This run uses the IHP SG13G2 PDK with a modified .lib file. The gates' delay, capacitance and power values were changed, so the results differ from those of the original IHP SG13G2. The other PDK files (.lef, .gds, wire RC) are unchanged.

<file path="src/rtl/store_formatter.sv">
// store_formatter
//   Store-path data formatter. Takes one store request (address, up to 64-bit
//   data, access size) and emits one or two word-wide write beats with byte
//   enables. Doublewords always split into two beats; word-crossing half/word
//   stores split into two beats when misaligned support is built in.
//
//   Build option: MISALIGN_SPLIT_EN
//     defined   - half/word stores at any byte offset are legal
//     undefined - natural alignment required, misaligned half/word -> err
//
//   Ports
//     CLK, CLR         clock (rising edge), async active-low reset
//     req_valid/ready  store request handshake (ready only in IDLE)
//     addr, D          store byte address and data
//     dataSize         00 byte, 01 half, 10 word, 11 doubleword
//     mem_valid/ready  write beat handshake
//     mem_addr         word-aligned beat address
//     mem_data, mem_be beat data and byte enables (unused lanes drive 0)
//     mem_last         final beat of the request
//     err              one-cycle pulse for a rejected (misaligned) request
//
//   state  | meaning
//   IDLE   | ready for a request
//   BEAT0  | first (or only) beat presented
//   BEAT1  | second beat presented
//   ERR    | err pulse, no beats issued
module store_formatter #(
    parameter int ADDR_W = 32
) (
    input  logic              CLK,
    input  logic              CLR,
    input  logic              req_valid,
    output logic              req_ready,
    input  logic [ADDR_W-1:0] addr,
    input  logic [63:0]       D,
    input  logic [1:0]        dataSize,
    output logic              mem_valid,
    input  logic              mem_ready,
    output logic [ADDR_W-1:0] mem_addr,
    output logic [31:0]       mem_data,
    output logic [3:0]        mem_be,
    output logic              mem_last,
    output logic              err
);

    typedef enum logic [1:0] {ST_IDLE, ST_BEAT0, ST_BEAT1, ST_ERR} state_t;

    state_t            r_state, w_state_nxt;
    logic [ADDR_W-1:0] r_b1_addr;
    logic [31:0]       r_b1_data;
    logic [3:0]        r_b1_be;
    logic              r_has_b1;

    logic              w_ready_nxt, w_valid_nxt, w_last_nxt, w_err_nxt;
    logic [ADDR_W-1:0] w_addr_nxt, w_b1_addr_nxt;
    logic [31:0]       w_data_nxt, w_b1_data_nxt;
    logic [3:0]        w_be_nxt, w_b1_be_nxt;
    logic              w_has_b1_nxt;

    // Request decode, evaluated on the incoming request fields
    logic [3:0]        w_sz_msk;
    logic [63:0]       w_lane_data;
    logic [7:0]        w_lane_be;
    logic              w_is_dw, w_illegal;
    logic [ADDR_W-1:0] w_base;
    logic [31:0]       w_req_b0_data, w_req_b1_data;
    logic [3:0]        w_req_b0_be, w_req_b1_be;
    logic              w_req_has_b1;

    function automatic logic [31:0] be2mask(input logic [3:0] be);
        logic [31:0] m;
        for (int i = 0; i < 4; i++) m[8*i +: 8] = {8{be[i]}};
        return m;
    endfunction

    always_comb begin
        case (dataSize)
            2'b00:   w_sz_msk = 4'b0001;
            2'b01:   w_sz_msk = 4'b0011;
            default: w_sz_msk = 4'b1111;
        endcase
        w_is_dw     = (dataSize == 2'b11);
        w_lane_data = {32'b0, D[31:0]} << {addr[1:0], 3'b000};
        w_lane_be   = {4'b0, w_sz_msk} << addr[1:0];
        w_base      = {addr[ADDR_W-1:2], 2'b00};

        if (w_is_dw) begin
            w_req_b0_data = D[31:0];
            w_req_b1_data = D[63:32];
            w_req_b0_be   = 4'b1111;
            w_req_b1_be   = 4'b1111;
            w_req_has_b1  = 1'b1;
        end else begin
            // Bytes of D beyond the access size must not leak into lanes
            w_req_b0_data = w_lane_data[31:0]  & be2mask(w_lane_be[3:0]);
            w_req_b1_data = w_lane_data[63:32] & be2mask(w_lane_be[7:4]);
            w_req_b0_be   = w_lane_be[3:0];
            w_req_b1_be   = w_lane_be[7:4];
            w_req_has_b1  = |w_lane_be[7:4];
        end

`ifdef MISALIGN_SPLIT_EN
        w_illegal = w_is_dw && (addr[1:0] != 2'b00);
`else
        w_illegal = (w_is_dw && (addr[1:0] != 2'b00))
                 || ((dataSize == 2'b01) && addr[0])
                 || ((dataSize == 2'b10) && (addr[1:0] != 2'b00));
`endif
    end

    always_comb begin
        w_state_nxt   = r_state;
        w_ready_nxt   = req_ready;
        w_valid_nxt   = mem_valid;
        w_addr_nxt    = mem_addr;
        w_data_nxt    = mem_data;
        w_be_nxt      = mem_be;
        w_last_nxt    = mem_last;
        w_err_nxt     = 1'b0;
        w_b1_addr_nxt = r_b1_addr;
        w_b1_data_nxt = r_b1_data;
        w_b1_be_nxt   = r_b1_be;
        w_has_b1_nxt  = r_has_b1;

        case (r_state)
            ST_IDLE: begin
                if (req_valid) begin
                    w_ready_nxt = 1'b0;
                    if (w_illegal) begin
                        w_state_nxt = ST_ERR;
                        w_err_nxt   = 1'b1;
                    end else begin
                        w_state_nxt   = ST_BEAT0;
                        w_valid_nxt   = 1'b1;
                        w_addr_nxt    = w_base;
                        w_data_nxt    = w_req_b0_data;
                        w_be_nxt      = w_req_b0_be;
                        w_last_nxt    = !w_req_has_b1;
                        w_b1_addr_nxt = w_base + ADDR_W'(4);   // wraps naturally
                        w_b1_data_nxt = w_req_b1_data;
                        w_b1_be_nxt   = w_req_b1_be;
                        w_has_b1_nxt  = w_req_has_b1;
                    end
                end
            end
            ST_BEAT0: begin
                if (mem_ready) begin
                    if (r_has_b1) begin
                        w_state_nxt = ST_BEAT1;
                        w_addr_nxt  = r_b1_addr;
                        w_data_nxt  = r_b1_data;
                        w_be_nxt    = r_b1_be;
                        w_last_nxt  = 1'b1;
                    end else begin
                        w_state_nxt = ST_IDLE;
                        w_ready_nxt = 1'b1;
                        w_valid_nxt = 1'b0;
                        w_addr_nxt  = '0;
                        w_data_nxt  = '0;
                        w_be_nxt    = '0;
                        w_last_nxt  = 1'b0;
                    end
                end
            end
            ST_BEAT1: begin
                if (mem_ready) begin
                    w_state_nxt = ST_IDLE;
                    w_ready_nxt = 1'b1;
                    w_valid_nxt = 1'b0;
                    w_addr_nxt  = '0;
                    w_data_nxt  = '0;
                    w_be_nxt    = '0;
                    w_last_nxt  = 1'b0;
                end
            end
            default: begin
                w_state_nxt = ST_IDLE;
                w_ready_nxt = 1'b1;
            end
        endcase
    end

    always_ff @(posedge CLK or negedge CLR) begin
        if (!CLR) begin
            r_state   <= ST_IDLE;
            req_ready <= 1'b1;
            mem_valid <= 1'b0;
            mem_addr  <= '0;
            mem_data  <= '0;
            mem_be    <= '0;
            mem_last  <= 1'b0;
            err       <= 1'b0;
            r_b1_addr <= '0;
            r_b1_data <= '0;
            r_b1_be   <= '0;
            r_has_b1  <= 1'b0;
        end else begin
            r_state   <= w_state_nxt;
            req_ready <= w_ready_nxt;
            mem_valid <= w_valid_nxt;
            mem_addr  <= w_addr_nxt;
            mem_data  <= w_data_nxt;
            mem_be    <= w_be_nxt;
            mem_last  <= w_last_nxt;
            err       <= w_err_nxt;
            r_b1_addr <= w_b1_addr_nxt;
            r_b1_data <= w_b1_data_nxt;
            r_b1_be   <= w_b1_be_nxt;
            r_has_b1  <= w_has_b1_nxt;
        end
    end

endmodule

</file>
<file path="config.mk">
export PLATFORM = ihp-sg13g2
export DESIGN_NAME = store_formatter
export DESIGN_NICKNAME = d
export VERILOG_FILES = /design/src/rtl/store_formatter.sv
export SDC_FILE = /design/constraint.sdc
export NUM_CORES = 1
export LEC_CHECK = 0
export ABC_AREA = 1
export BUFFER_PORTS_ARGS = -buffer_cell sg13g2_buf_4
export CAP_MARGIN = 20
export CELL_PAD_IN_SITES_DETAIL_PLACEMENT = 1
export CELL_PAD_IN_SITES_GLOBAL_PLACEMENT = 1
export CORE_MARGIN = 30
export CORE_UTILIZATION = 30
export CTS_BUF_LIST = sg13g2_buf_8 sg13g2_buf_16
export DETAILED_ROUTE_END_ITERATION = 6
export GPL_ROUTABILITY_DRIVEN = 0
export LIB_FILES = /design/modified/sg13g2_stdcell_typ_1p20V_25C.lib
export PLACE_DENSITY = 0.62
export SYNTH_ARGS = -nofsm -noshare
export SYNTH_HDL_FRONTEND = slang
export SYNTH_SLANG_ARGS = --single-unit
export TNS_END_PERCENT = 1
</file>
<file path="constraint.sdc">
create_clock -name CLK -period 4.4 [get_ports CLK]
set_input_delay 0.44 -clock CLK [delete_from_list [all_inputs] [get_ports CLK]]
set_output_delay 0.44 -clock CLK [all_outputs]
set_load 0.01 [all_outputs]
</file>
<file path="ihp-sg13g2_excerpts/config.mk">
# From ihp-sg13g2/config.mk (excerpt)
# A value set with ?= is a default, which the design's own settings replace.
export DONT_USE_CELLS += \
sg13g2_lgcp_1 \
sg13g2_sighold \
sg13g2_slgcp_1 \
sg13g2_dfrbp_2
export CORE_MARGIN ?= 17.5
export PLACE_DENSITY ?= 0.65
export MIN_ROUTING_LAYER    ?= Metal2
export MAX_ROUTING_LAYER    ?= Metal5
</file>
<file path="ihp-sg13g2_excerpts/tech.lef">
# From ihp-sg13g2/lef/sg13g2_tech.lef (excerpt)
LAYER Metal2
  TYPE ROUTING ;
  DIRECTION VERTICAL ;
  PITCH 0.48 ;
  WIDTH 0.20 ;
END Metal2
LAYER Metal3
  TYPE ROUTING ;
  DIRECTION HORIZONTAL ;
  PITCH 0.42 ;
  WIDTH 0.20 ;
END Metal3
LAYER Metal4
  TYPE ROUTING ;
  DIRECTION VERTICAL ;
  PITCH 0.48 ;
  WIDTH 0.20 ;
END Metal4
LAYER Metal5
  TYPE ROUTING ;
  DIRECTION HORIZONTAL ;
  PITCH 0.42 ;
  WIDTH 0.20 ;
END Metal5
# From ihp-sg13g2/lef/sg13g2_stdcell.lef (excerpt)
SITE CoreSite
  CLASS CORE ;
  SIZE 0.48 BY 3.78 ;
END CoreSite
</file>
<file path="ihp-sg13g2_excerpts/setRC.tcl">
# From ihp-sg13g2/setRC.tcl (excerpt)
# kohm/um and pF/um, for estimates until the routed wires are extracted.
set_layer_rc -layer Metal2 -resistance 2.53519E-03 -capacitance 1.69121E-04
set_layer_rc -layer Metal3 -resistance 1.54329E-03 -capacitance 1.82832E-04
set_layer_rc -layer Metal4 -resistance 6.31424E-04 -capacitance 1.66454E-04
set_layer_rc -layer Metal5 -resistance 6.84051E-04 -capacitance 8.57431E-05
set_wire_rc -signal -resistance 2.07259E-03 -capacitance 1.73072E-04
set_wire_rc -clock -resistance 2.48603E-03 -capacitance 1.44812E-04
</file>
<file path="ihp-sg13g2_excerpts/modified/cells.lib">
/* Modified .lib (not the original IHP SG13G2 values) */
/* An excerpt, not the whole library; the values are the modified ones that the flow read. Cells:
   for some kinds of gate, the type with the most instances after synthesis of the first run. Some
   cells of the worst setup path after synthesis of the first run are included. Delay tables are
   given for some arcs of that path, cut to the rows and columns near its slews and loads. Further
   tables are examples, with their first few index points only. Everything else is left out. */
/* /design/modified/sg13g2_stdcell_typ_1p20V_25C.lib (modified) */
library (sg13g2_stdcell_typ_1p20V_25C) {
  delay_model : table_lookup;
  capacitive_load_unit (1,pf);
  leakage_power_unit : "1pW";
  time_unit : "1ns";
  voltage_unit : "1V";
  input_threshold_pct_fall : 50;
  input_threshold_pct_rise : 50;
  nom_voltage : 1.2;
  output_threshold_pct_fall : 50;
  output_threshold_pct_rise : 50;
  slew_lower_threshold_pct_fall : 20;
  slew_lower_threshold_pct_rise : 20;
  slew_upper_threshold_pct_fall : 80;
  slew_upper_threshold_pct_rise : 80;
  power_lut_template (POWER_7x7ds1) {
    variable_1 : input_transition_time;
    variable_2 : total_output_net_capacitance;
  }
  lu_table_template (TIMING_DELAY_7x7ds1) {
    variable_1 : input_net_transition;
    variable_2 : total_output_net_capacitance;
  }
  power_lut_template (passive_POWER_7x1ds1) {
    variable_1 : input_transition_time;
  }
  cell (sg13g2_a21oi_1) {
    area : 9.072;
    cell_leakage_power : 119.056;
    pin (Y) {
      direction : "output";
      function : "!((A1*A2)+B1)";
      internal_power () {
        related_pin : "B1";
        rise_power (POWER_7x7ds1) {
          index_1 ("0.0186, 0.0966");
          index_2 ("0.001, 0.0234");
          values ( \
            "0.00240321, 0.0028827", \
            "0.00233951, 0.00261601" \
          );
        }
      }
    }
    pin (A1) {
      direction : "input";
      capacitance : 0.00310434;
    }
    pin (A2) {
      direction : "input";
      capacitance : 0.00314097;
    }
    pin (B1) {
      direction : "input";
      capacitance : 0.00296464;
    }
  }
  cell (sg13g2_a21oi_2) {
    area : 14.5152;
    pin (Y) {
      direction : "output";
      function : "!((A1*A2)+B1)";
      timing () {
        related_pin : "A1";
        timing_sense : negative_unate;
        timing_type : combinational;
        cell_rise (TIMING_DELAY_7x7ds1) {
          index_1 ("0.0186, 0.0966, 0.174");
          index_2 ("0.001, 0.0468");
          values ( \
            "0.039701, 0.166024", \
            "0.062587, 0.19613", \
            "0.0746228, 0.22136" \
          );
        }
      }
    }
    pin (A1) {
      direction : "input";
      capacitance : 0.00598743;
    }
    pin (A2) {
      direction : "input";
      capacitance : 0.00626269;
    }
    pin (B1) {
      direction : "input";
      capacitance : 0.00580931;
    }
  }
  cell (sg13g2_and3_1) {
    area : 12.7008;
    cell_leakage_power : 73.331;
    pin (X) {
      direction : "output";
      function : "(A*B*C)";
      timing () {
        related_pin : "A";
        timing_sense : positive_unate;
        timing_type : combinational;
        cell_rise (TIMING_DELAY_7x7ds1) {
          index_1 ("0.0186, 0.0966");
          index_2 ("0.001, 0.0234, 0.039");
          values ( \
            "0.0970924, 0.178749, 0.226229", \
            "0.131436, 0.213643, 0.261435" \
          );
        }
      }
    }
    pin (A) {
      direction : "input";
      capacitance : 0.00268786;
    }
    pin (B) {
      direction : "input";
      capacitance : 0.00266527;
    }
    pin (C) {
      direction : "input";
      capacitance : 0.00267383;
    }
  }
  cell (sg13g2_buf_1) {
    area : 7.2576;
    cell_leakage_power : 107.007;
    pin (X) {
      direction : "output";
      function : "A";
      timing () {
        related_pin : "A";
        timing_sense : positive_unate;
        timing_type : combinational;
        cell_rise (TIMING_DELAY_7x7ds1) {
          index_1 ("0.0186, 0.0966");
          index_2 ("0.001, 0.0234");
          values ( \
            "0.0462218, 0.107243", \
            "0.0771661, 0.138782" \
          );
        }
      }
    }
    pin (A) {
      direction : "input";
      capacitance : 0.00212759;
    }
  }
  cell (sg13g2_dfrbpq_1) {
    area : 48.9888;
    cell_leakage_power : 433.939;
    pin (Q) {
      direction : "output";
      function : "IQ";
      timing () {
        related_pin : "CLK";
        timing_sense : non_unate;
        timing_type : rising_edge;
        cell_rise (TIMING_DELAY_7x7ds1) {
          index_1 ("0.0186, 0.0966, 0.174");
          index_2 ("0.001, 0.0234");
          values ( \
            "0.209458, 0.296885", \
            "0.259803, 0.348001", \
            "0.2942, 0.382235" \
          );
        }
      }
    }
    pin (CLK) {
      direction : "input";
      capacitance : 0.00290816;
      internal_power () {
        rise_power (passive_POWER_7x1ds1) {
          index_1 ("0.0186, 0.0966, 0.174");
          values ( \
            "0.0111573, 0.0107671, 0.0107938" \
          );
        }
      }
    }
    pin (D) {
      direction : "input";
      capacitance : 0.0014906;
    }
    pin (RESET_B) {
      direction : "input";
      capacitance : 0.00534099;
    }
    ff (IQ,IQN) {
      clear : "RESET_B'";
      clocked_on : "CLK";
      next_state : "D";
    }
  }
  cell (sg13g2_inv_1) {
    area : 5.4432;
    cell_leakage_power : 30.8716;
    pin (Y) {
      direction : "output";
      function : "!(A)";
      timing () {
        related_pin : "A";
        timing_sense : negative_unate;
        timing_type : combinational;
        cell_fall (TIMING_DELAY_7x7ds1) {
          index_1 ("0.0186, 0.0966");
          index_2 ("0.001, 0.0234");
          values ( \
            "0.0304222, 0.110387", \
            "0.0607168, 0.18031" \
          );
        }
      }
    }
    pin (A) {
      direction : "input";
      capacitance : 0.00263805;
    }
  }
  cell (sg13g2_mux2_1) {
    area : 18.144;
    cell_leakage_power : 123.169;
    pin (X) {
      direction : "output";
      function : "(!S*A0)+(S*A1)";
      timing () {
        related_pin : "A0";
        timing_sense : positive_unate;
        timing_type : combinational;
        cell_rise (TIMING_DELAY_7x7ds1) {
          index_1 ("0.0186, 0.0966, 0.174");
          index_2 ("0.001, 0.0234, 0.039");
          values ( \
            "0.0909821, 0.172309, 0.223429", \
            "0.13188, 0.213591, 0.264821", \
            "0.159711, 0.24245, 0.293845" \
          );
        }
      }
    }
    pin (A0) {
      direction : "input";
      capacitance : 0.00244688;
    }
    pin (A1) {
      direction : "input";
      capacitance : 0.00253846;
    }
    pin (S) {
      direction : "input";
      capacitance : 0.00444427;
    }
  }
  cell (sg13g2_nand2_1) {
    area : 7.2576;
    cell_leakage_power : 51.9972;
    pin (Y) {
      direction : "output";
      function : "!(A*B)";
    }
    pin (A) {
      direction : "input";
      capacitance : 0.00337654;
    }
    pin (B) {
      direction : "input";
      capacitance : 0.0034844;
    }
  }
  cell (sg13g2_nand3_1) {
    area : 9.072;
    pin (Y) {
      direction : "output";
      function : "!(A*B*C)";
      timing () {
        related_pin : "A";
        timing_sense : negative_unate;
        timing_type : combinational;
        cell_fall (TIMING_DELAY_7x7ds1) {
          index_1 ("0.0186, 0.0966, 0.174, 0.3294");
          index_2 ("0.001, 0.0234");
          values ( \
            "0.0702874, 0.288389", \
            "0.111073, 0.34733", \
            "0.137013, 0.403726", \
            "0.173034, 0.497931" \
          );
        }
      }
    }
    pin (A) {
      direction : "input";
      capacitance : 0.00336933;
    }
    pin (B) {
      direction : "input";
      capacitance : 0.0035211;
    }
    pin (C) {
      direction : "input";
      capacitance : 0.00348563;
    }
  }
  cell (sg13g2_nor2_1) {
    area : 7.2576;
    cell_leakage_power : 77.9481;
    pin (Y) {
      direction : "output";
      function : "!(A+B)";
      timing () {
        related_pin : "B";
        timing_sense : negative_unate;
        timing_type : combinational;
        cell_fall (TIMING_DELAY_7x7ds1) {
          index_1 ("0.0186, 0.0966, 0.174, 0.3294");
          index_2 ("0.001, 0.0234");
          values ( \
            "0.0304948, 0.102499", \
            "0.0600431, 0.166496", \
            "0.0758156, 0.214278", \
            "0.0957282, 0.285727" \
          );
        }
      }
      internal_power () {
        related_pin : "B";
        rise_power (POWER_7x7ds1) {
          index_1 ("0.0186, 0.0966, 0.174");
          index_2 ("0.001, 0.0234");
          values ( \
            "0.00264085, 0.00313479", \
            "0.00254223, 0.00283533", \
            "0.0027244, 0.00280918" \
          );
        }
      }
    }
    pin (A) {
      direction : "input";
      capacitance : 0.00301027;
    }
    pin (B) {
      direction : "input";
      capacitance : 0.00288987;
    }
  }
  cell (sg13g2_o21ai_1) {
    area : 9.072;
    cell_leakage_power : 63.32;
    pin (Y) {
      direction : "output";
      function : "!((A1+A2)*B1)";
      timing () {
        related_pin : "A1";
        timing_sense : negative_unate;
        timing_type : combinational;
        cell_rise (TIMING_DELAY_7x7ds1) {
          index_1 ("0.0186, 0.0966");
          index_2 ("0.001, 0.0234, 0.039");
          values ( \
            "0.112294, 0.375693, 0.556053", \
            "0.160185, 0.430134, 0.610969" \
          );
        }
      }
    }
    pin (A1) {
      direction : "input";
      capacitance : 0.0034727;
    }
    pin (A2) {
      direction : "input";
      capacitance : 0.00344082;
    }
    pin (B1) {
      direction : "input";
      capacitance : 0.00330592;
    }
  }
  cell (sg13g2_tielo) {
    area : 7.2576;
    cell_leakage_power : 49.1708;
    pin (L_LO) {
      direction : "output";
      function : "0";
    }
  }
  cell (sg13g2_xnor2_1) {
    area : 14.5152;
    cell_leakage_power : 128.546;
    pin (Y) {
      direction : "output";
      function : "!(A^B)";
      timing () {
        related_pin : "A";
        timing_sense : non_unate;
        timing_type : combinational;
        cell_rise (TIMING_DELAY_7x7ds1) {
          index_1 ("0.0186, 0.0966");
          index_2 ("0.001, 0.0234, 0.039");
          values ( \
            "0.0783304, 0.268438, 0.39794", \
            "0.11799, 0.31476, 0.444786" \
          );
        }
      }
    }
    pin (A) {
      direction : "input";
      capacitance : 0.00674615;
    }
    pin (B) {
      direction : "input";
      capacitance : 0.00610597;
    }
  }
}
</file>
# results with the modified .lib
# Yosys cells after proc, flatten, opt, wreduce, memory -nomap -nowiden
# Index checks and enable logic that the tools add are counted.
# classes
shifts,2
bitwise_logic,3
n_mux,48
n_eq_ne,10
addsub,1
n_reduce_logical,16
# ops
cell,n
2-to-1 mux 32 bit,11
case mux 32 bit (3 select lines),2
bitwise AND 32 bit,2
<< shifter 32 x 5 -> 64 bit,1
"adder 32 x 3 -> 32 bit, second input constant",1
2-to-1 mux 4 bit,7
2-to-1 mux 1 bit,17
case mux 4 bit (3 select lines),1
2-to-1 mux 2 bit,5
"inequality test 2 bit, second input constant",5
case mux 1 bit (3 select lines),3
case mux 4 bit (2 select lines),1
<< shifter 4 x 2 -> 8 bit,1
"equality test 2 bit, second input constant",3
case mux 2 bit (3 select lines),1
AND reduction 3 bit,2
AND reduction 6 bit,1
AND reduction 5 bit,1
"equality test 2 x 1 -> 1 bit, second input constant",2
zero test 2 bit,2
AND reduction 4 bit,1
OR reduction 4 bit,1
logical AND 1 bit,3
nonzero test 3 bit,1
other kinds (4),5
# word_totals
output_inout_bits,72
elab_cells,92
regBits,143

# Depth between registers and ports, before layout
# Gate-level depths: netlist of the first run.
# depth
ltp_word,9
depth_mapped,16
depth_no_buf,16

# Least setup slack after synthesis of the first run
# OpenSTA, ideal clock, no wires.
# synth_timing
path_kind,input to register
from,input port addr[4]
to,register r_b1_addr[31]
t_arrival_ns,3.917
required_time_ns,4.238
setup_time_ns,0.162
stages,16
path_slack_ns,0.321
path_cell_list,inv_1 nor3_2 nand3_1 nor3_2 nand3_1 nor3_2 nand3_1 nor3_2 nand3_1 nor3_2 nand3_1 nor3_2 nand3_1 nor3_2 nor2_1 a21oi_2
# synth_between
elab_chain_cells,1
# synth_rtl
element,line,text
"start, declared",34,"input logic [ADDR_W-1:0] addr,"
adder 32 x 3 -> 32 bit,139,w_b1_addr_nxt = w_base + ADDR_W'(4);
"end signal, assigned",206,r_b1_addr <= w_b1_addr_nxt;
"end, declared",49,logic [ADDR_W-1:0] r_b1_addr;
# Every way passes these cells.
# A chain may end at the register's enable or synchronous reset.

# Worst setup path in the final report of the first run
# layout_timing
from,input port addr[2]
to,register r_b1_addr[31]
# Same word-level chain as after synthesis.

# Cells and area after synthesis of the first run, for the excerpt's cell types
# synth_cell_usage
cell_type,n,area_um2
a21oi_1,153,1388.0
dfrbpq_1,138,6760.5
inv_1,108,587.9
nor2_1,96,696.7
buf_1,52,377.4
nand2_1,31,225.0
o21ai_1,26,235.9
and3_1,18,228.6
xnor2_1,17,246.8
mux2_1,8,145.2
nand3_1,7,63.5
a21oi_2,1,14.5
tielo,1,7.3
types not in the excerpt (8),127,1389.9
total,783,12367.0

# Slew, load and delay along the worst setup path after synthesis of the first run
# OpenSTA, ideal clock, no wires.
# synth_path_start
path_kind,input to register
port_arrival_ns,0.4400
# synth_arcs
cell_type,arc,edges,in_slew_ns,load_cap_pF,cell_delay_ns,t_out_ns
inv_1,A->Y,rise->fall,0.0000,0.0155,0.0689,0.5089
nor3_2,A->Y,fall->rise,0.0749,0.0126,0.1949,0.7038
nand3_1,A->Y,rise->fall,0.1696,0.0108,0.2509,0.9548
nor3_2,C->Y,fall->rise,0.2116,0.0127,0.2083,1.1631
nand3_1,A->Y,rise->fall,0.1950,0.0108,0.2614,1.4245
nor3_2,C->Y,fall->rise,0.2186,0.0156,0.2311,1.6557
nand3_1,A->Y,rise->fall,0.2190,0.0176,0.3581,2.0138
nor3_2,C->Y,fall->rise,0.3076,0.0126,0.2329,2.2467
nand3_1,A->Y,rise->fall,0.2126,0.0176,0.3549,2.6016
nor3_2,C->Y,fall->rise,0.3056,0.0122,0.2294,2.8309
nand3_1,A->Y,rise->fall,0.2092,0.0142,0.3106,3.1416
nor3_2,C->Y,fall->rise,0.2640,0.0210,0.2853,3.4269
nand3_1,A->Y,rise->fall,0.2705,0.0054,0.2182,3.6450
nor3_2,C->Y,fall->rise,0.1737,0.0030,0.1301,3.7751
nor2_1,B->Y,rise->fall,0.1110,0.0060,0.0883,3.8634
a21oi_2,A1->Y,fall->rise,0.0601,0.0015,0.0532,3.9167
# synth_path_end
t_arrival_ns,3.9167
required_time_ns,4.2378
path_slack_ns,0.3211

# results with the modified .lib
==> key figures, run 1 <==
Timing
  • Clk_skew: 5.888 ps
  • Tcrit/Tclk final: 0.9139
  • Max Clk Rate: 0.2487 GHz
  • Hold_ws: 287.8 ps
  • Worst-case headroom to the max-slew limit: 0.8058
  • RSZ-0062 raised after global routing: no
  • Worst-margin pin slew: 486.8 ps
  • Fin. max-slew vios: 0
  • Fin crit period: 4021 ps
  • Setup TNS: 0 ps
  • Final setup violation count: 0
  • Final Hold Fails: 0
  • Final worst-path setup slack: 378.8 ps
  • Pins over their fanout limit: 1

Drt
  • Via count: 6325
  • Drt first pass iters: 4
  • WL Metal4: 247 um
  • Post-Route WL: 35310 um
  • Routed Metal3 length: 15690 um
  • DRT Metal2 WL: 19370 um
  • Post-route DRC violation count: 0
  • Vias per cell: 5.961
  • Post-DRT Antenna Nets: 0
  • Drt first-iter violations: 237
  • DR WL/cell: 33.28 um

Cells and area
  • Number of diodes: 0
  • Final #Nets: 1155
  • Post-layout util: 0.4131
  • Share of layout cells above drive strength 1: 0.2177
  • Most frequent cells in the layout: buf_4 (171), a21oi_1 (153), dfrbpq_1 (138)
  • Most common cell after layout, fill and taps aside: buf_4
  • Area growth syn-to-layout: 35.51%

Setup path
  • R2R depth: 13
  • Critical Path Source Type: primary input
  • Reg2reg setup slack: 1040 ps
  • Worst Path Buf+Inv: 5
  • CP max FO: 6
  • Crit path capture type: flip-flop
  • Cell family with most CP delay: simple AND/OR/NAND/NOR gates
  • Origin of the critical flop-to-flop path: r_state[0]
  • Critical path arrival: 4190 ps
  • CP required: 4570 ps
  • CP peak stage delay: 340 ps
  • CP cell instances: buf_4 > nand2_2 > nor3_2 > nand3_1 > nor3_2 > nand3_1 > buf_2 > nor3_2 > nand3_1 > buf_1 > nor3_2 > nand3_1 > buf_2 > nor3_2 > nand3_1 > buf_1 > nor3_2 > nand3_1 > nor3_2 > nor2_1 > a21oi_2
  • R2R Path End: r_b1_data[11]
  • Critical path type: in -> reg
  • CP max-delay cell: nand3_1
  • Most used cell, CP: nor3_2

CTS
  • Maximum buffer depth of the clock tree: 3
  • H-tree depth: 5
  • Clk pin slew, worst setup/hold paths: 20 ps
  • Total CTS buffers: 49
  • Worst-Skew Late Latency: 330 ps
  • Hold_buf cts: 0
  • CTS Root Buffer Type: buf_8
  • CTS resizes: 0
  • CTS tree: built
  • Sink Count: 138

Logic synthesis
  • Warnings, synthesis: 1
  • Synth Area per Inst: 15.80 um2
  • Yosys reg bits: 138
  • Mapped cell area: 0.01237 mm2
  • Syn Inst Count: 783
  • Yosys cell types: 21
  • Sequential share of the synthesized area: 0.5467

Floorplan
  • Die width: 263.1 um
  • Die H: 263.1 um
  • Boundary Pins: 174
  • Die footprint: 0.06920 mm2
  • # Taps: 0
  • Core ar.: 0.04058 mm2
  • Initial core utilization: 0.3048
  • FP Rows: 53

Global routing
  • Largest net degree at the start of global routing: 17
  • Aggregate global routing overflow: 0
  • Global routing usage on Metal3: 0.1069
  • GR Util Metal4: 0
  • Initial antenna violation count: 0
  • Total GRT Usage: 0.06765
  • Metal2 Usage GRT: 0.1698
  • Vias in the first global route: 6976
  • Most used routing layer: Metal2
  • First-pass GRT wire length: 52500 um

Job
  • Max-Cap Viols: 0

Status
  • Outcome: finished, violations left
  • Failing checks: max-fanout violations

Hold path
  • Hold depth: 2
  • Tightest Hold Check Type: in -> reg
  • Hold path startpoint: addr[2]
  • Hold endpoint: r_b1_addr[2]

Power
  • Worst VDD drop: 5913 uV
  • Power per Cell Area: 378.3 mW/mm2
  • Lkg Pwr: 1299 nW
  • Pwr Total: 6.342 mW

Placed design
  • Setup WS pre-CTS: -738.5 ps
  • HPWL after DPL: 28800 um
  • Buffers on Ports: 171
==> layer usage <==
metal	part of all wire	vias up
Metal5	0	-
Metal4	0.0070	0
Metal3	0.44	42
Metal2	0.55	2956
Metal1	-	3327
==> cell usage after synthesis <==
master	count	area (um2)
tielo	1	7.258
buf_1	52	377.4
xnor2_1	17	246.8
and3_1	18	228.6
nor3_2	7	114.3
dfrbpq_1	138	6760
nand3_1	7	63.50
and2_1	8	72.58
a21o_1	5	63.50
nand2_1	31	225.0
nor3_1	9	81.65
o21ai_1	26	235.9
a21oi_2	1	14.52
nand2b_1	2	18.14
a22oi_1	94	1020
nor2b_1	1	9.072
a21oi_1	153	1388
mux2_1	8	145.2
nand2_2	1	10.89
inv_1	108	587.9
nor2_1	96	696.7
==> kinds of logic (layout without fill, tap and decap cells) <==
kind of cell              after synthesis  in the layout  share of synthesized area
AOI/OAI and AO/OA                     279            279                     0.2201
xor gates and xnor gates               17             17                    0.01995
buffers and inverters                 160            437                    0.07805
DFF                                   138            138                     0.5467
muxes                                   8              8                    0.01174
other                                   1              2                  0.0005869
and+or+nand+nor                       180            180                     0.1229
==> worst register-to-register path: stages (launching register included) <==
cell	delay (ps)
dfrbpq_1	270
nor2_1	150
inv_1	150
nand2_1	300
inv_1	350
a22oi_1	150
nand2_1	340
nor2_1	180
inv_1	280
nor2_1	400
buf_1	250
buf_1	210
a22oi_1	80
inv_1	70
==> registers in the layout, indices dropped and copies added, names as in the netlist <==
| signal | cells |
|---|---|
| mem_valid | 1 |
| req_ready | 1 |
| mem_be | 4 |
| r_b1_addr | 30 |
| r_b1_be | 4 |
| mem_addr | 30 |
| err | 1 |
| r_b1_data | 32 |
| mem_data | 32 |
| r_state | 2 |
| mem_last | 1 |
==> what timing repair did <==
| action | 4_1_cts | 5_1_grt |
|---|---|---|
| pin swaps | 2 | 3 |
| endpoints found under the setup margin | 6 | 7 |
| gates cloned | 0 | 0 |
| setup buffers | 4 | 3 |
==> through the flow <==
stage	area [um2]	instances
final	16760	1061
after global routing	16760	1061
after floorplan	12380	784
after detailed placement	15150	995
after global placement	15150	995
after CTS	16740	1058
==> worst max path at each step <==
| stage | slack (ps) | startpoint | endpoint | cells after the start |
|---|---|---|---|---|
| floorplan | 320 | addr[4] | r_b1_addr[31] | 16 |
| global placement | -490 | addr[2] | r_b1_addr[31] | 17 |
| detailed placement | -740 | addr[2] | r_b1_addr[31] | 17 |
| CTS | 190 | addr[2] | r_b1_addr[31] | 19 |
| global route | 30 | addr[2] | r_b1_addr[31] | 21 |
| finish | 380 | addr[2] | r_b1_addr[31] | 21 |
==> cell type report <==
class,count,area (um2)
timing repair buffer,270,3204
fill,2835,23820
tie,2,14.52
clock buffer,49,1504
multi-input combinational,484,4638
clock inverter,10,54.43
inverter,108,587.9
sequential,138,6760
==> power breakdown <==
| group | switching [mW] | internal [mW] | total [mW] |
|---|---|---|---|
| combinational | 0.916 | 0.813 | 1.73 |
| sequential | 0.217 | 2.60 | 2.82 |
| clock | 0.465 | 1.33 | 1.80 |
| total | 1.60 | 4.74 | 6.34 |
Note: power is estimated with default switching activity, not from simulation.
==> run 2: changes to the inputs <==
--- a/config.mk
+++ b/config.mk
@@ -16,6 +16,7 @@
 export DETAILED_ROUTE_END_ITERATION = 6
 export GPL_ROUTABILITY_DRIVEN = 0
 export LIB_FILES = /design/modified/sg13g2_stdcell_typ_1p20V_25C.lib
+export MAX_ROUTING_LAYER = Metal4
 export PLACE_DENSITY = 0.62
 export SYNTH_ARGS = -nofsm -noshare
 export SYNTH_HDL_FRONTEND = slang
# results with the modified .lib
==> key figures, run 2 (synthesized netlist as in run 1, its figures left out) <==
Setup path
  • CP cell instances: buf_4 > nand2_2 > nor3_2 > nand3_1 > nor3_2 > nand3_1 > buf_2 > nor3_2 > nand3_1 > buf_1 > nor3_2 > nand3_1 > buf_2 > nor3_2 > nand3_1 > buf_1 > nor3_2 > nand3_1 > nor3_2 > nor2_1 > a21oi_2
  • Crit. Startpoint: addr[2]
  • CP max FO: 6
  • Most used cell, CP: nor3_2
  • CP max-delay cell: nand3_1
  • CP peak stage delay: 340 ps
  • Critical path type: in -> reg
  • Crit path capture type: flip-flop
  • Critical Path Source Type: primary input
  • CP required: 4570 ps
  • Critical path arrival: 4190 ps
  • Origin of the critical flop-to-flop path: r_state[0]

Drt
  • Drt first-iter violations: 212
  • Via count: 6329
  • Vias per cell: 5.965
  • Post-Route WL: 35340 um
  • Post-route DRC violation count: 0
  • Post-DRT Antenna Nets: 0
  • DR WL/cell: 33.31 um
  • Drt first pass iters: 4

Power
  • Worst VDD drop: 5898 uV
  • Lkg Pwr: 1299 nW
  • Pwr Total: 6.343 mW
  • Power per Cell Area: 378.4 mW/mm2

Floorplan
  • Boundary Pins: 174
  • Die footprint: 0.06920 mm2
  • Initial core utilization: 0.3048
  • Die H: 263.1 um
  • FP Rows: 53
  • Core ar.: 0.04058 mm2
  • Die width: 263.1 um
  • # Taps: 0

CTS
  • Hold_buf cts: 0
  • Total CTS buffers: 49
  • CTS Root Buffer Type: buf_8
  • CTS resizes: 0
  • Maximum buffer depth of the clock tree: 3
  • Sink Count: 138
  • CTS tree: built
  • H-tree depth: 5
  • Clk pin slew, worst setup/hold paths: 20 ps
  • Worst-Skew Late Latency: 330 ps

Job
  • Max-Cap Viols: 0

Cells and area
  • Share of layout cells above drive strength 1: 0.2177
  • Number of diodes: 0
  • Largest registers: mem_data (32), r_b1_data (32)
  • Final #Nets: 1155
  • Area growth syn-to-layout: 35.51%
  • Most frequent cells in the layout: buf_4 (171), a21oi_1 (153), dfrbpq_1 (138)
  • Most common cell after layout, fill and taps aside: buf_4
  • Post-layout util: 0.4131
  • Filler cells: 2835

Status
  • Outcome: finished, violations left
  • Failing checks: max-fanout violations

Placed design
  • Buffers on Ports: 171
  • HPWL after DPL: 28800 um

Timing
  • Fin. max-slew vios: 0
  • Hold_ws: 288.2 ps
  • Setup TNS: 0 ps
  • RSZ-0062 raised after global routing: no
  • Final Hold Fails: 0
  • Clk_skew: 6.634 ps
  • Fin crit period: 4023 ps
  • Pins over their fanout limit: 1
  • Final setup violation count: 0
  • Max Clk Rate: 0.2486 GHz
  • Worst-margin pin slew: 486.7 ps
  • Tcrit/Tclk final: 0.9144
  • Worst-case headroom to the max-slew limit: 0.8059

Hold path
  • Tightest Hold Check Type: in -> reg
  • Hold path startpoint: addr[2]

Global routing
  • Initial antenna violation count: 0
  • Vias in the first global route: 7003
  • Largest net degree at the start of global routing: 17
  • Aggregate global routing overflow: 0
  • Total GRT Usage: 0.09354
  • First-pass GRT wire length: 52590 um
## run 2: cell counts in the layout (fill, tap and decap cells not counted)
Identical to the previous run, type by type.
## run 2: final timing paths
kind	end	slack (ps)	depth (start not counted)
max	r_b1_addr[31]	380	21
min	r_b1_addr[2]	290	2
max reg2reg	r_b1_data[11]	1020	13
min reg2reg	r_b1_be[2]	380	1
max in group asynchronous	mem_data[22]	3140	5
min in group asynchronous	mem_addr[24]	350	1
## run 2: per-stage QoR
stage                     std cells  setup slack, ps  instance area [um2]
after floorplan                 784            321.1                12380
after global placement          995           -492.8                15150
after detailed placement        995           -738.5                15150
after CTS                      1058            190.6                16740
after global routing           1061            26.59                16760
final                          1061            376.7                16760
## run 2: metal layers
metal | wire [um] | vias to the layer above | global-route usage
Metal5 | 0 | - | -
Metal4 | 199 | 0 | 0
Metal3 | 15700 | 30 | 0.1068
Metal2 | 19440 | 2981 | 0.1703
Metal1 | - | 3318 | -
## run 2: worst max-delay path: cells and delay by family
family	cells	cell delay [ps]
buffers and inverters	5	570
AO/OA/AOI/OAI	1	60
AND/OR/NAND/NOR	15	3120
## run 2: layout make-up
| type | count | area [um2] | share of cell area |
|---|---|---|---|
| repair buffers | 270 | 3204 | 0.1911 |
| tie cells | 2 | 14.52 | 0.0008659 |
| inverters | 108 | 587.9 | 0.03507 |
| multi-input cells | 484 | 4638 | 0.2767 |
| flip-flops and latches | 138 | 6760 | 0.4033 |
| clock inverters | 10 | 54.43 | 0.003247 |
| clock buffers | 49 | 1504 | 0.08973 |
## run 2: what timing repair did
item | CTS | global route
endpoints found under the setup margin | 6 | 7
pin swaps | 2 | 3
setup buffers | 4 | 3
## run 2: report_power, final
group | total (mW) | internal (mW) | switching (mW)
clock network | 1.80 | 1.33 | 0.464
registers | 2.82 | 2.60 | 0.219
logic | 1.73 | 0.813 | 0.916
total | 6.34 | 4.74 | 1.60
==> run 3: changes to the inputs <==
--- a/config.mk
+++ b/config.mk
@@ -11,13 +11,13 @@
 export CELL_PAD_IN_SITES_DETAIL_PLACEMENT = 1
 export CELL_PAD_IN_SITES_GLOBAL_PLACEMENT = 1
 export CORE_MARGIN = 30
-export CORE_UTILIZATION = 30
+export CORE_UTILIZATION = 43
 export CTS_BUF_LIST = sg13g2_buf_8 sg13g2_buf_16
 export DETAILED_ROUTE_END_ITERATION = 6
 export GPL_ROUTABILITY_DRIVEN = 0
 export LIB_FILES = /design/modified/sg13g2_stdcell_typ_1p20V_25C.lib
 export MAX_ROUTING_LAYER = Metal4
-export PLACE_DENSITY = 0.62
+export PLACE_DENSITY = 0.84
 export SYNTH_ARGS = -nofsm -noshare
 export SYNTH_HDL_FRONTEND = slang
 export SYNTH_SLANG_ARGS = --single-unit
# results with the modified .lib
==> key figures, run 3 (synthesized netlist as in run 1, its figures left out) <==
Status
  • Outcome: finished, violations left
  • Failing checks: max-fanout violations

CTS
  • Total CTS buffers: 49
  • Maximum buffer depth of the clock tree: 3
  • Worst-Skew Late Latency: 330 ps
  • CTS tree: built
  • Sink Count: 138
  • Hold_buf cts: 0
  • CTS resizes: 0
  • H-tree depth: 5
  • CTS Root Buffer Type: buf_8
  • Clk pin slew, worst setup/hold paths: 20 ps

Timing
  • Clk_skew: 5.248 ps
  • Tcrit/Tclk final: 0.9050
  • Final worst-path setup slack: 418.1 ps
  • RSZ-0062 raised after global routing: no
  • Worst-margin pin slew: 553.9 ps
  • Hold_ws: 285.6 ps
  • Setup TNS: 0 ps
  • Fin crit period: 3982 ps
  • Final Hold Fails: 0
  • Pins over their fanout limit: 1
  • Fin. max-slew vios: 0
  • Max Clk Rate: 0.2511 GHz
  • Worst-case headroom to the max-slew limit: 0.7791
  • Final setup violation count: 0

Setup path
  • Critical path arrival: 4150 ps
  • CP max-delay cell: nand3_1
  • CP required: 4570 ps
  • CP cell instances: buf_4 > nand2_2 > nor3_2 > nand3_1 > nor3_2 > nand3_1 > nor3_2 > nand3_1 > buf_1 > nor3_2 > nand3_1 > nor3_2 > nand3_1 > buf_2 > nor3_2 > nand3_1 > nor3_2 > nor2_1 > a21oi_2
  • Most used cell, CP: nor3_2
  • R2R Path End: r_b1_data[28]
  • Critical path type: in -> reg
  • CP max FO: 6
  • Origin of the critical flop-to-flop path: r_state[0]
  • R2R depth: 13
  • Reg2reg setup slack: 840 ps
  • CP peak stage delay: 330 ps
  • Critical Path Source Type: primary input
  • Crit path capture type: flip-flop

Global routing
  • Vias in the first global route: 6975
  • Global routing usage on Metal3: 0.1323
  • Initial antenna violation count: 0
  • GR Util Metal4: 0.0008377
  • Metal2 Usage GRT: 0.2203
  • Aggregate global routing overflow: 0
  • Most used routing layer: Metal2
  • First-pass GRT wire length: 50970 um
  • Total GRT Usage: 0.1190
  • Largest net degree at the start of global routing: 17

Cells and area
  • Finished Cell Area: 0.01673 mm2
  • Filler cells: 1844
  • Most common cell after layout, fill and taps aside: buf_4
  • Area growth syn-to-layout: 35.22%
  • Multi-input combinational cell area: 0.004638 mm2
  • Reg area: 0.006760 mm2
  • Final #Nets: 1150
  • Most frequent cells in the layout: buf_4 (171), a21oi_1 (153), dfrbpq_1 (138)
  • Share of layout cells above drive strength 1: 0.2188
  • Largest registers: mem_data (32), r_b1_data (32)
  • Number of diodes: 0

Placed design
  • HPWL after DPL: 27040 um
  • Buffers on Ports: 171
  • Cell Area, Placed: 0.01515 mm2
  • Setup WS pre-CTS: -13.90 ps

Floorplan
  • Initial core utilization: 0.4402
  • Die width: 229.6 um
  • Die H: 229.6 um
  • # Taps: 0
  • Boundary Pins: 174
  • Core ar.: 0.02810 mm2
  • FP Rows: 44
  • Die footprint: 0.05272 mm2

Power
  • Pint: 4.738 mW
  • Lkg Pwr: 633.4 nW
  • Gate power share: 0.274
  • Worst VDD drop: 5281 uV
  • Seq pwr share: 0.445
  • Clk network pwr share: 0.281
  • Sw power: 1.610 mW
  • Power per Cell Area: 379.6 mW/mm2
  • Net Sw Frac: 0.2536

Job
  • Max-Cap Viols: 0

Drt
  • Post-DRT Antenna Nets: 0
  • Vias per cell: 6.145
  • Drt first-iter violations: 256
  • Post-route DRC violation count: 0
  • DR WL/cell: 32.27 um
  • Drt first pass iters: 4
  • Post-Route WL: 34070 um
  • Via count: 6489

Hold path
  • Tightest Hold Check Type: in -> reg
  • Hold depth: 2
  • Hold path startpoint: addr[2]
  • Hold endpoint: r_b1_addr[2]
## run 3: cell types whose count changed in the layout (fill, tap and decap cells not counted), sizes merged
| cell | before | now |
|---|---|---|
| buf | 319 | 314 |
## run 3: how the worst max path moves through the flow
stage | slack (ps) | depth (start not counted) | startpoint | to
after floorplan | 320 | 16 | addr[4] | r_b1_addr[31]
after global placement | 190 | 18 | addr[2] | r_b1_addr[31]
after detailed placement | -10 | 18 | addr[2] | r_b1_addr[31]
after CTS | 300 | 18 | addr[2] | r_b1_addr[31]
after global routing | 40 | 19 | addr[2] | r_b1_addr[31]
final | 420 | 19 | addr[2] | r_b1_addr[31]
## run 3: through the flow
| step | util | cells | power [mW] |
|---|---|---|---|
| finish | 0.5952 | 1056 | 6.349 |
| global placement | 0.5392 | 995 | 4.497 |
| floorplan | - | 784 | 3.650 |
| CTS | 0.5947 | 1054 | 6.386 |
| detailed placement | 0.5392 | 995 | 4.574 |
| global route | 0.5952 | 1056 | 6.673 |
## run 3: area by class of cell
cell class	instances	area share
Clock buffer	49	0.08992
Clock inverter	10	0.003254
Inverter	108	0.03514
Multi-Input combinational cell	484	0.2773
Sequential cell	138	0.4042
Tie cell	2	0.0008678
Timing Repair Buffer	265	0.1894
## run 3: critical path, delay by kind of cell
kind / cells / cell delay, ps
AND/OR/NAND/NOR: 15 / 3340
AO/OA/AOI/OAI: 1 / 60
buffers and inverters: 3 / 320
## run 3: power groups by stage
stage          Clock [mW]  Combinational (mW)  Sequential, mW
2_1_floorplan           0               0.835            2.81
3_3_place_gp            0                1.68            2.82
3_5_place_dp            0                1.74            2.83
4_1_cts              1.79                1.76            2.83
5_1_grt              1.86                1.94            2.87
6_report             1.79                1.74            2.82
## run 3: per-layer routing
layer | wire, um | vias up
Metal4 | 519 | 0
Metal5 | 0 | -
Metal3 | 14690 | 87
Metal2 | 18860 | 3085
Metal1 | - | 3317
## run 3: repair_timing
action,4_1_cts,5_1_grt
hold endpoints to repair,0,0
setup buffers,0,2
setup endpoints to repair,0,2
